## src/rtl/mips_mem_pkg.sv

```systemverilog
// -----------------------------------------------------------------------------
// mips_mem_pkg
// Shared definitions for the MEM pipeline stage: access-size encodings, the
// bus FSM state type, EX_M bit positions, and helpers that derive the
// alignment check, byte enables and lane-replicated store data from
// (size, lane).
// -----------------------------------------------------------------------------
package mips_mem_pkg;

    localparam logic [1:0] SZ_BYTE = 2'b00;
    localparam logic [1:0] SZ_HALF = 2'b01;
    localparam logic [1:0] SZ_WORD = 2'b10;

    // Bit positions inside EX_M
    localparam int M_READ  = 1;
    localparam int M_WRITE = 0;

    typedef enum logic [1:0] {
        IDLE  = 2'b00,
        BUSY  = 2'b01,
        DONE  = 2'b10,
        ABORT = 2'b11
    } state_t;

    // Half needs an even address, word (and the reserved code) needs 4-byte
    // alignment; bytes are always aligned.
    function automatic logic is_aligned(input logic [1:0] size, input logic [1:0] lane);
        logic ok;
        case (size)
            SZ_BYTE: ok = 1'b1;
            SZ_HALF: ok = ~lane[0];
            SZ_WORD: ok = (lane == 2'b00);
            default: ok = (lane == 2'b00);
        endcase
        return ok;
    endfunction

    function automatic logic [3:0] byte_en(input logic [1:0] size, input logic [1:0] lane);
        logic [3:0] be;
        case (size)
            SZ_BYTE: be = 4'b0001 << lane;
            SZ_HALF: be = 4'b0011 << lane;
            SZ_WORD: be = 4'b1111;
            default: be = 4'b1111;
        endcase
        return be;
    endfunction

    // Store data is replicated across every lane so the memory only has to
    // honour the byte enables.
    function automatic logic [31:0] store_data(input logic [1:0] size, input logic [31:0] wd);
        logic [31:0] d;
        case (size)
            SZ_BYTE: d = {4{wd[7:0]}};
            SZ_HALF: d = {2{wd[15:0]}};
            SZ_WORD: d = wd;
            default: d = wd;
        endcase
        return d;
    endfunction

endpackage

```

## src/rtl/mem_access_stage_load_align.sv

```systemverilog
// -----------------------------------------------------------------------------
// load_align
// Combinational load-data aligner: selects the byte or halfword at the given
// lane of a little-endian 32-bit read word and sign- or zero-extends it.
// Word (and reserved) sizes pass the read word through unchanged.
//   rdata       in  32  raw word from the data memory
//   lane        in   2  byte offset of the access (address[1:0])
//   size        in   2  access size encoding
//   is_unsigned in   1  1 = zero-extend, 0 = sign-extend
//   data        out 32  aligned, extended load value
// -----------------------------------------------------------------------------
module load_align
    import mips_mem_pkg::*;
(
    input  logic [31:0] rdata,
    input  logic [1:0]  lane,
    input  logic [1:0]  size,
    input  logic        is_unsigned,
    output logic [31:0] data
);

    logic [31:0]        shifted;
    logic signed [7:0]  byte_val;
    logic signed [15:0] half_val;

    // Move the addressed lane down to bit 0
    assign shifted = rdata >> {lane, 3'b000};

    always_comb begin
        byte_val = shifted[7:0];
        half_val = shifted[15:0];
        case (size)
            SZ_BYTE: data = is_unsigned ? {24'h0, byte_val} : {{24{byte_val[7]}}, byte_val};
            SZ_HALF: data = is_unsigned ? {16'h0, half_val} : {{16{half_val[15]}}, half_val};
            default: data = rdata;
        endcase
    end

endmodule

```

## src/rtl/mem_access_stage.sv

```systemverilog
// -----------------------------------------------------------------------------
// mem_access_stage
// MEM pipeline stage between EX/MEM and MEM/WB. Runs loads/stores over a
// req/ack data-memory bus with variable latency, stalls upstream stages
// while an access is outstanding, and emits bubbles to MEM/WB (which has no
// enable) during stall cycles. Misaligned accesses and bus timeouts kill the
// instruction and raise a one-cycle pulse.
//   clk, rst          clock (rising edge), async active-low reset
//   EX_M              [1]=MemRead [0]=MemWrite (both set -> store)
//   EX_size           00 byte, 01 half, 10 word, 11 treated as word
//   EX_unsigned       zero-extend loads
//   EX_WB, EX_rd      writeback control / destination register
//   EX_aluResult      effective address, also passed through
//   EX_writeData      right-justified store data
//   dm_req/we/addr/be/wdata  registered memory request fields
//   dm_rdata, dm_ack  read data and one-cycle completion
//   stall             combinational hold for PC/IF/ID/EX/MEM
//   misalign, bus_err registered one-cycle error pulses
//   MEM_WB, MEM_rd, MEM_data, MEM_address  to MEM/WB register
// -----------------------------------------------------------------------------
module mem_access_stage
    import mips_mem_pkg::*;
#(
    parameter int TIMEOUT = 255,
    parameter int CNT_W   = 16
) (
    input  logic        clk,
    input  logic        rst,
    input  logic [1:0]  EX_M,
    input  logic [1:0]  EX_size,
    input  logic        EX_unsigned,
    input  logic [1:0]  EX_WB,
    input  logic [4:0]  EX_rd,
    input  logic [31:0] EX_aluResult,
    input  logic [31:0] EX_writeData,
    output logic        dm_req,
    output logic        dm_we,
    output logic [31:0] dm_addr,
    output logic [3:0]  dm_be,
    output logic [31:0] dm_wdata,
    input  logic [31:0] dm_rdata,
    input  logic        dm_ack,
    output logic        stall,
    output logic        misalign,
    output logic        bus_err,
    output logic [1:0]  MEM_WB,
    output logic [4:0]  MEM_rd,
    output logic [31:0] MEM_data,
    output logic [31:0] MEM_address
);

    state_t             state;
    state_t             state_nx;
    logic [CNT_W-1:0]   cnt;
    logic [31:0]        load_q;

    // Access attributes latched at request time so load extraction does not
    // depend on the upstream register holding steady.
    logic [1:0]         req_lane;
    logic [1:0]         req_size;
    logic               req_uns;
    logic               req_load;

    logic               mem_op;
    logic               is_store;
    logic [1:0]         lane;
    logic               aligned;
    logic               timeout_hit;
    logic [31:0]        align_data;

    assign mem_op      = EX_M[M_READ] | EX_M[M_WRITE];
    assign is_store    = EX_M[M_WRITE];
    assign lane        = EX_aluResult[1:0];
    assign aligned     = is_aligned(EX_size, lane);
    assign timeout_hit = (cnt == CNT_W'(TIMEOUT - 1));

    load_align u_load_align (
        .rdata       (dm_rdata),
        .lane        (req_lane),
        .size        (req_size),
        .is_unsigned (req_uns),
        .data        (align_data)
    );

    always_ff @(posedge clk or negedge rst) begin
        if (!rst) begin
            state <= IDLE;
        end else begin
            state <= state_nx;
        end
    end

    always_comb begin
        state_nx    = state;
        stall       = 1'b0;
        MEM_WB      = EX_WB;
        MEM_rd      = EX_rd;
        MEM_data    = 32'h0;
        MEM_address = EX_aluResult;
        case (state)
            IDLE: begin
                if (mem_op) begin
                    // Either a killed misaligned access or the first bubble
                    MEM_WB = 2'b00;
                    MEM_rd = 5'd0;
                    if (aligned) begin
                        stall    = 1'b1;
                        state_nx = BUSY;
                    end
                end
            end
            BUSY: begin
                stall  = 1'b1;
                MEM_WB = 2'b00;
                MEM_rd = 5'd0;
                // An ack on the final count still completes the access
                if (dm_ack) begin
                    state_nx = DONE;
                end else if (timeout_hit) begin
                    state_nx = ABORT;
                end
            end
            DONE: begin
                MEM_data = load_q;
                state_nx = IDLE;
            end
            ABORT: begin
                MEM_WB   = 2'b00;
                MEM_rd   = 5'd0;
                state_nx = IDLE;
            end
            default: state_nx = IDLE;
        endcase
    end

    always_ff @(posedge clk or negedge rst) begin
        if (!rst) begin
            dm_req   <= 1'b0;
            dm_we    <= 1'b0;
            dm_addr  <= 32'h0;
            dm_be    <= 4'h0;
            dm_wdata <= 32'h0;
            misalign <= 1'b0;
            bus_err  <= 1'b0;
            load_q   <= 32'h0;
            cnt      <= '0;
            req_lane <= 2'b00;
            req_size <= 2'b00;
            req_uns  <= 1'b0;
            req_load <= 1'b0;
        end else begin
            misalign <= 1'b0;
            bus_err  <= 1'b0;
            case (state)
                IDLE: begin
                    if (mem_op && !aligned) begin
                        misalign <= 1'b1;
                    end else if (mem_op) begin
                        dm_req   <= 1'b1;
                        dm_we    <= is_store;
                        dm_addr  <= {EX_aluResult[31:2], 2'b00};
                        dm_be    <= byte_en(EX_size, lane);
                        dm_wdata <= store_data(EX_size, EX_writeData);
                        cnt      <= '0;
                        req_lane <= lane;
                        req_size <= EX_size;
                        req_uns  <= EX_unsigned;
                        req_load <= ~is_store;
                    end
                end
                BUSY: begin
                    if (dm_ack) begin
                        dm_req <= 1'b0;
                        load_q <= req_load ? align_data : 32'h0;
                    end else if (timeout_hit) begin
                        dm_req  <= 1'b0;
                        bus_err <= 1'b1;
                    end else begin
                        cnt <= cnt + 1'b1;
                    end
                end
                default: ;
            endcase
        end
    end

endmodule

```

## config.mk

```make
export PLATFORM = ihp-sg13g2
export DESIGN_NAME = mem_access_stage
export DESIGN_NICKNAME = d
export VERILOG_FILES = /design/src/rtl/mips_mem_pkg.sv /design/src/rtl/mem_access_stage_load_align.sv /design/src/rtl/mem_access_stage.sv
export SDC_FILE = /design/constraint.sdc
export NUM_CORES = 1
export LEC_CHECK = 0
export BUFFER_PORTS_ARGS = -buffer_cell sg13g2_buf_2
export CORE_ASPECT_RATIO = 1.4
export CORE_UTILIZATION = 52
export DETAILED_ROUTE_END_ITERATION = 6
export GPL_TIMING_DRIVEN = 0
export MAX_ROUTING_LAYER = Metal4
export PLACE_DENSITY = 0.91
export SYNTH_ARGS = -nofsm -noshare
export SYNTH_HDL_FRONTEND = slang
export SYNTH_SLANG_ARGS = --single-unit
```

## constraint.sdc

```tcl
create_clock -name clk -period 1.6 [get_ports clk]
set_clock_uncertainty 0.15 [all_clocks]
set_input_delay 0 -clock clk [delete_from_list [all_inputs] [get_ports clk]]
set_output_delay 0 -clock clk [all_outputs]
set_load 0.01 [all_outputs]
```

==> flow_summary.ini, run 1 <==
[run_status]
outcome = finished, violations left
violations = max-fanout violations

[synthesis]
ys_seq_area_share_pct = 49.28
syn_avg_cell_area_um2 = 17.42
synth.cell_area_mm2 = 0.01253
ys_ff_latch = 126
synth_area_leader_cell = dfrbpq_1
ys_warn_count = 1
synth_top_area_share_pct = 49.28
synthCells = 719
yosys-top-cells-area = dfrbpq_1 (49%), mux2_1 (13%), and2_1 (4.5%)
synth_cell_types = 33

[worst_hold_path]
min_path_type = in -> out

[detailed_routing]
drt_wl_total_um = 44120
drtPass1Iterations = 5
drc = 0
wl_per_cell_um = 36.92
num_vias = 8011
ant_nets = 0
vias_per_cell = 6.704
drtIter0Drc = 683

[setup_path]
crit_top_cell = buf_8
critPathLaunchType = register
cp_cell_sequence = buf_8, or2_2, buf_8, a221oi_1, buf_8, buf_8, buf_8, buf_8, a21oi_2, o21ai_1
worst-path-max-fanout = 8
cp.required_ps = 1660
arrival_ps = 1640
cpPeakStageDelay_ps = 180
critPathKind = reg -> reg
crit_path_end_kind = register
slowest_stage = dfrbpq_2

[job]
maxCapViolCount = 0

[floorplan]
fp-row-count = 48
coreArea_mm2 = 0.02369
start_util_pct = 52.88
die_w_um = 166.2
die_h_um = 218.6
io_pins = 255
dieArea_mm2 = 0.03633
tap_cells = 0

[layout]
layout_commonest_cell = buf_2
diodes = 0
nets = 1306
final_cell_mix = buf_2 (263), dfrbpq_1 (125), dlygate4sd3_1 (111), buf_1 (107), mux2_1 (86)
drive_gt1_share_pct = 29.96
area_growth_pct = 50.19

[clock_tree]
cts_tree = done
path_clk_slew_ps = 30
numCtsBuffers = 49
cts_root_buffer = buf_8
clk_path_buf_depth = 3
cts-htree-levels = 5
clk_latency_ps = 370
cts_sinks = 126

[place]
preCtsSetupSlack_ps = -464.3
place_congestion = 0.7455
hpwl_um = 25810
portBuffers = 248

[timing]
max_slew_margin_pct = 86.10
fin_crit_ps = 1579
maxSlewViolCount = 0
tightest_slew_ps = 348.6
drv_fanout = 1
fin_ws_ps = 21.24
max_freq_mhz = 633.4
setup_viol_count_final = 0
timing.hold.ws_ps = 44.18
fin_crit_sh_pct = 98.67
finalHoldViolCount = 0

[power_and_ir_drop]
p_leak_uw = 0.5368
ir_worst_vdd_uv = 13170
p_per_area_mw_per_mm2 = 777.4

[global_routing]
grt_pass1_wl_um = 64000
grt_pass1_vias = 7563
grt_usage_pct = 22.23
grt_max_degree = 17
grt-ovfl-total = 0
antenna_found_initial = 0
-- routing by layer --
layer | GRT usage, % | vias up | wire length [um]
Metal4 | 2.279 | 0 | 4907
Metal5 | - | - | 0
Metal3 | 18.94 | 630 | 15780
Metal2 | 46.56 | 3904 | 23430
Metal1 | - | 3477 | -
-- power by group --
part	internal [uW]	total [uW]	switching, uW
clock network	2960	4260	1290
registers	5860	6380	521
logic	2010	3990	1980
total	10800	14600	3790
-- timing repair --
action	in CTS	in global routing
hold buffers	111	0
endpoints found under the setup margin	86	102
hold endpoints to repair	118	0
cloned	0	0
setup buffers	3	3
pin swaps	2	4
resized for setup	30	19
-- area by class of cell --
type,instances,area [um^2]
flip-flops and latches,126,6174
multi-input cells,482,5280
fillers,745,4875
repair buffers,425,4766
clock buffers,49,1504
plain buffers,91,965.3
inverters,18,97.98
tie cells,2,14.52
clock inverters,2,10.89
-- stage by stage --
stage	instances	TNS (ps)	area, um^2	power [uW]	utilization, %
2_1_floorplan	720	0	12530	8186	-
3_3_place_gp	968	-34880	14780	9465	62.41
3_5_place_dp	1028	-10460	15220	9689	64.25
4_1_cts	1193	0	18720	14150	79.01
5_1_grt	1195	-12.71	18810	15020	79.42
6_report	1195	0	18810	14620	79.42
-- registers in the layout (all words and copies together) (netlist names) --
| name | flops |
|---|---|
| bus_err | 1 |
| cnt | 16 |
| dm_addr | 30 |
| dm_be | 4 |
| dm_req | 1 |
| dm_wdata | 32 |
| dm_we | 1 |
| load_q | 32 |
| misalign | 1 |
| req_lane | 2 |
| req_load | 1 |
| req_size | 2 |
| req_uns | 1 |
| state | 2 |
-- final timing paths --
check / start / to / slack [ps] / cells after the start
setup / recovery: state[0] / dm_wdata[20] / 20 / 10
hold / removal: EX_rd[0] / MEM_rd[0] / 40 / 3
setup reg to reg: state[0] / dm_wdata[20] / 20 / 10
min in group asynchronous: rst / load_q[13] / 270 / 3
max in group asynchronous: rst / dm_addr[3] / 220 / 6
hold reg to reg: load_q[7] / load_q[7] / 130 / 2
-- cell usage after synthesis --
library cell  number
nor2b_1           28
nand3_1           32
mux2_1            87
nand2_1           33
dfrbpq_1         126
buf_8             14
and4_1             4
xnor2_1            5
inv_1             18
or3_1              2
nor4_1             6
a22oi_1            8
nand4_1           11
nor4_2             1
nand2b_1          31
and2_1            62
buf_16             1
xor2_1             3
o21ai_1           44
buf_2              9
buf_1             63
nor2_1            37
a21oi_1           45
tielo              1
or2_1              7
nand3b_1           4
buf_4              5
nor2_2             2
nor3_1            10
nor2b_2            2
a21o_1            13
and3_1             2
a221oi_1           3
-- cells by family after synthesis --
kind of cell | after synthesis | share of synthesized area (%)
AOI/OAI and AO/OA | 113 | 8.804
other | 1 | 0.05794
DFF | 126 | 49.28
xor gates and xnor gates | 8 | 0.9270
buffers and inverters | 110 | 8.662
and+or+nand+nor | 274 | 19.67
muxes | 87 | 12.60
-- worst max-delay path: cells and delay by family (launching register included) --
kind,cells,cell delay [ps]
buffers and inverters,6,550
AND/OR/NAND/NOR,1,150
AO/OA/AOI/OAI,3,390
flip-flops,1,180
No activity file was read; power rests on OpenSTA's default activity.
==> run 2, diff against run 1 <==
Settings changed: PLACE_DENSITY 0.91 to 0.93, RECOVER_POWER from default to 50.
==> flow_summary.ini, run 2 (synthesis gave the netlist of run 1 again) <==
[run_status]
outcome = finished, violations left
violations = max-fanout violations

[power_and_ir_drop]
power_frac_comb_pct = 26.9
p_leak_uw = 0.5258
p_sw_share_pct = 26.58
ir_worst_vdd_uv = 15710
clkPwrFrac_pct = 29.3
p_per_area_mw_per_mm2 = 776.0
p_int_uw = 10710
p_sw_uw = 3878
p_total_uw = 14590
p_seq_share_pct = 43.9

[floorplan]
io_pins = 255
die_w_um = 166.2
fp-row-count = 48
die_h_um = 218.6
start_util_pct = 52.88
dieArea_mm2 = 0.03633
coreArea_mm2 = 0.02369
tap_cells = 0

[clock_tree]
cts-htree-levels = 5
cts_sinks = 126
numCtsBuffers = 49
cts_tree = done
clk_path_buf_depth = 3
cts_root_buffer = buf_8
clk_latency_ps = 370

[setup_path]
critPathKind = in -> out
reg2reg_from = state[0]
cp.required_ps = 1450
crit_path_end_kind = output port
critical_path.startpoint = EX_size[1]
critPathLaunchType = input port
worst-path-max-fanout = 7
arrival_ps = 1420
rrSetupSlack_ps = 80

[timing]
setup_viol_count_final = 0
max_freq_mhz = 636.2
max_slew_margin_pct = 84.22
maxSlewViolCount = 0
finalHoldViolCount = 0
tightest_slew_ps = 395.6
drv_fanout = 1
timing.hold.ws_ps = 48.76
fin_crit_sh_pct = 98.24
fin_crit_ps = 1572

[place]
dpl-instance-area_mm2 = 0.01522
hpwl_um = 25950
portBuffers = 248
place_congestion = 0.7409
dp_cells = 1028

[layout]
largestRegisters = dm_wdata: 32 flops, load_q: 32 flops, dm_addr: 30 flops
final_cell_mix = buf_1 (213), buf_2 (162), dfrbpq_1 (126), dlygate4sd3_1 (115), mux2_1 (86)
nets = 1315
area_growth_pct = 50.07
stdcell_area_mm2 = 0.01880
diodes = 0
layout_commonest_cell = buf_1
drive_gt1_share_pct = 21.18
regArea_mm2 = 0.006173
n_fill_cell = 804
stdcell_count = 1204
multi_input_area_mm2 = 0.005273

[job]
maxCapViolCount = 0

[global_routing]
grt_usage_pct = 22.96
grt_pass1_vias = 7637
grt_pass1_wl_um = 65380
antenna_found_initial = 1
grt-ovfl-total = 0
grt_max_degree = 17

[detailed_routing]
drtIter0Drc = 848
vias_per_cell = 6.805
wl_per_cell_um = 38.37
drc = 0
ant_nets = 0
dr_wl_metal3_um = 16430
drtPass1Iterations = 5
drt_wl_total_um = 46190
wl_metal4_um = 6635
wl_metal2_um = 23130
num_vias = 8193

[worst_hold_path]
hp-start = EX_rd[0]
min_path_type = in -> out
run 2: changes by cell type in the layout (fill, tap and decap cells not counted), sizes merged:
cell | before | now
buf | 454 | 459
dlygate4sd3 | 111 | 115
run 2: worst paths after layout:
kind | depth (start not counted) | end
setup / recovery | 8 | stall
hold / removal | 3 | MEM_rd[0]
setup reg to reg | 10 | dm_addr[30]
hold reg to reg | 2 | load_q[7]
max in group asynchronous | 7 | dm_addr[5]
min in group asynchronous | 3 | load_q[9]
run 2: metrics by stage:
stage                     TNS (ps)  setup slack [ps]  utilization (%)
after floorplan                  0             314.1                -
after global placement      -34660            -335.3            62.41
after detailed placement     -7102            -385.8            64.25
after CTS                        0             1.950            79.41
after global routing        -56.88            -27.88            79.36
final                            0             28.09            79.36
run 2: per-layer routing:
metal | track usage (%) | part of all wire, % | vias up
Metal1 | - | - | 3487
Metal3 | 19.84 | 36 | 799
Metal5 | - | 0 | -
Metal2 | 46.69 | 50 | 3907
Metal4 | 3.387 | 14 | 0
run 2: final cells by class:
cell class	count	area share, %
Sequential cell	126	32.83
Multi-Input combinational cell	482	28.05
Timing Repair Buffer	434	25.32
Clock buffer	49	8.001
Buffer	91	5.135
Inverter	18	0.5308
Tie cell	2	0.07721
Clock inverter	2	0.05791
run 2: power groups by stage:
| stage | logic, uW | clock network (uW) | registers [uW] |
|---|---|---|---|
| after CTS | 3720 | 4170 | 6300 |
| final | 3920 | 4270 | 6400 |
| after global routing | 4120 | 4410 | 6460 |
| after floorplan | 1840 | 0 | 6350 |
| after global placement | 3180 | 0 | 6280 |
| after detailed placement | 3400 | 0 | 6290 |
run 2: what timing repair did:
| action | in CTS | in global routing |
|---|---|---|
| setup buffers | 4 | 7 |
| setup endpoints to repair | 86 | 79 |
| endpoints found under the hold margin | 117 | 0 |
| pin swaps | 1 | 2 |
| resized for setup | 31 | 23 |
| gates cloned | 0 | 0 |
| hold buffers | 115 | 0 |
run 2: critical path, stage by stage:
cell and delay [ps]:
dlygate4sd3_1 370, buf_4 110, or2_1 160, dlygate4sd3_1 410, and2_1 90, nand2b_2 130, nand2_1 50, buf_2 100
==> run 3, diff against run 2 <==
Settings changed: GPL_TIMING_DRIVEN 0 to default, REMOVE_ABC_BUFFERS from default to 1, SLEW_MARGIN from default to 20.
==> flow_summary.ini, run 3 (synthesis gave the netlist of run 1 again) <==
[setup_path]
crit_family = buffers and inverters
cp.required_ps = 1450
slowest_stage = dlygate4sd3_1
cp_cell_sequence = dlygate4sd3_1, buf_2, a21o_1, dlygate4sd3_1, and2_1, nand2b_1, nand2_1, buf_2
cpPeakStageDelay_ps = 380
worst-path-max-fanout = 7
cp_num_buf_inv = 4
critPathKind = in -> out
arrival_ps = 1380
crit_path_end_kind = output port
critPathLaunchType = input port

[timing]
max_slew_margin_pct = 87.35
drv_fanout = 1
finalHoldViolCount = 0
fin_setup_tns_ps = 0
maxSlewViolCount = 0
tightest_slew_ps = 317.3
setup_viol_count_final = 0
fin_crit_ps = 1527
timing.hold.ws_ps = 35.80
fin_crit_sh_pct = 95.45
max_freq_mhz = 654.8

[run_status]
outcome = finished, violations left
violations = max-fanout violations

[worst_hold_path]
min_path_type = in -> reg

[global_routing]
grt-ovfl-total = 0
grt_max_degree = 17
grt_pass1_wl_um = 55560
grt_pass1_vias = 6954
grt_usage_pct = 19.10
antenna_found_initial = 0

[floorplan]
start_util_pct = 52.88
die_w_um = 166.2
fp-row-count = 48
tap_cells = 0
io_pins = 255
die_h_um = 218.6
coreArea_mm2 = 0.02369
dieArea_mm2 = 0.03633

[power_and_ir_drop]
clkPwrFrac_pct = 30.3
p_per_area_mw_per_mm2 = 780.5
p_sw_uw = 3402
power_frac_comb_pct = 23.5
p_int_uw = 10410
p_seq_share_pct = 46.2
ir_worst_vdd_uv = 11030
p_total_uw = 13810
p_leak_uw = 0.5533
p_sw_share_pct = 24.64

[place]
place_congestion = 0.7781
hpwl_um = 23760
dp_cells = 969
portBuffers = 252

[clock_tree]
cts-htree-levels = 5
path_clk_slew_ps = 30
cts_tree = done
clk_path_buf_depth = 3
cts_root_buffer = buf_8
clk_latency_ps = 360
numCtsBuffers = 49
cts_sinks = 126

[layout]
stdcell_count = 1130
final_cell_mix = buf_1 (179), buf_2 (158), dfrbpq_1 (124), dlygate4sd3_1 (110), mux2_1 (87)
drive_gt1_share_pct = 19.82
area_growth_pct = 41.25
layout_commonest_cell = buf_1
nets = 1241
diodes = 0
largestRegisters = dm_wdata: 32 flops, load_q: 32 flops, dm_addr: 30 flops

[detailed_routing]
drc = 0
ant_nets = 0
drtPass1Iterations = 5
wl_per_cell_um = 33.17
drtIter0Drc = 526
num_vias = 7105
drt_wl_total_um = 37480
vias_per_cell = 6.288

[job]
maxCapViolCount = 0
==> run 3: changes by cell type in the layout (fill, tap and decap cells not counted), moves of 4 or more <==
cell,before,now
buf_1,213,179
buf_16,20,16
and2_2,0,4
buf_8,55,36
dlygate4sd3_1,115,110
buf_2,162,158
buf_4,9,1
and2_1,62,58
==> run 3: final cells by class <==
cell class | instances | area [um^2]
clock buffers | 49 | 1504
clock inverters | 2 | 10.89
fillers | 953 | 5995
inverters | 18 | 97.98
multi-input cells | 482 | 5276
flip-flops and latches | 126 | 6176
tie cells | 2 | 14.52
repair buffers | 451 | 4614
==> run 3: stage by stage <==
step	worst slack [ps]	instance area (um^2)	util [%]
final	72.75	17690	74.69
after global routing	-9.018	17690	74.69
after CTS	15.79	17860	75.39
after global placement	177.8	14540	61.39
after floorplan	-3134	11550	-
after detailed placement	106.3	14540	61.39
==> run 3: path summary, 6_finish.rpt <==
path,cells after the start,to,start,slack [ps]
setup / recovery,8,stall,EX_aluResult[0],70
hold / removal,4,dm_wdata[16],EX_writeData[16],40
setup reg to reg,6,load_q[17],state[0],110
hold reg to reg,2,load_q[5],load_q[5],130
max in group asynchronous,5,load_q[6],rst,440
min in group asynchronous,3,cnt[4],rst,340
==> run 3: per-layer routing <==
layer / global-route usage, % / wire length (um)
Metal2: 37.31 / 19260
Metal5: - / 0
Metal4: 1.133 / 2662
Metal3: 18.92 / 15560
==> run 3: tightest hold or removal path: cells and delay by family <==
kind          cells  cell delay [ps]
buf+inv           2              420
simple gates      2               70
==> run 3: power by group through the flow <==
stage | registers, uW | clock network, uW | logic [uW]
6_report | 6380 | 4190 | 3240
5_1_grt | 6460 | 4340 | 3490
4_1_cts | 6330 | 4150 | 3270
2_1_floorplan | 6460 | 0 | 1710
3_5_place_dp | 6350 | 0 | 3050
3_3_place_gp | 6330 | 0 | 2950
==> run 3: repair_timing <==
item	CTS	global route
setup endpoints to repair	7	43
pin swaps	0	2
cloned	0	0
setup buffers	0	0
resized for setup	2	10
hold endpoints to repair	176	0
hold buffers	110	0
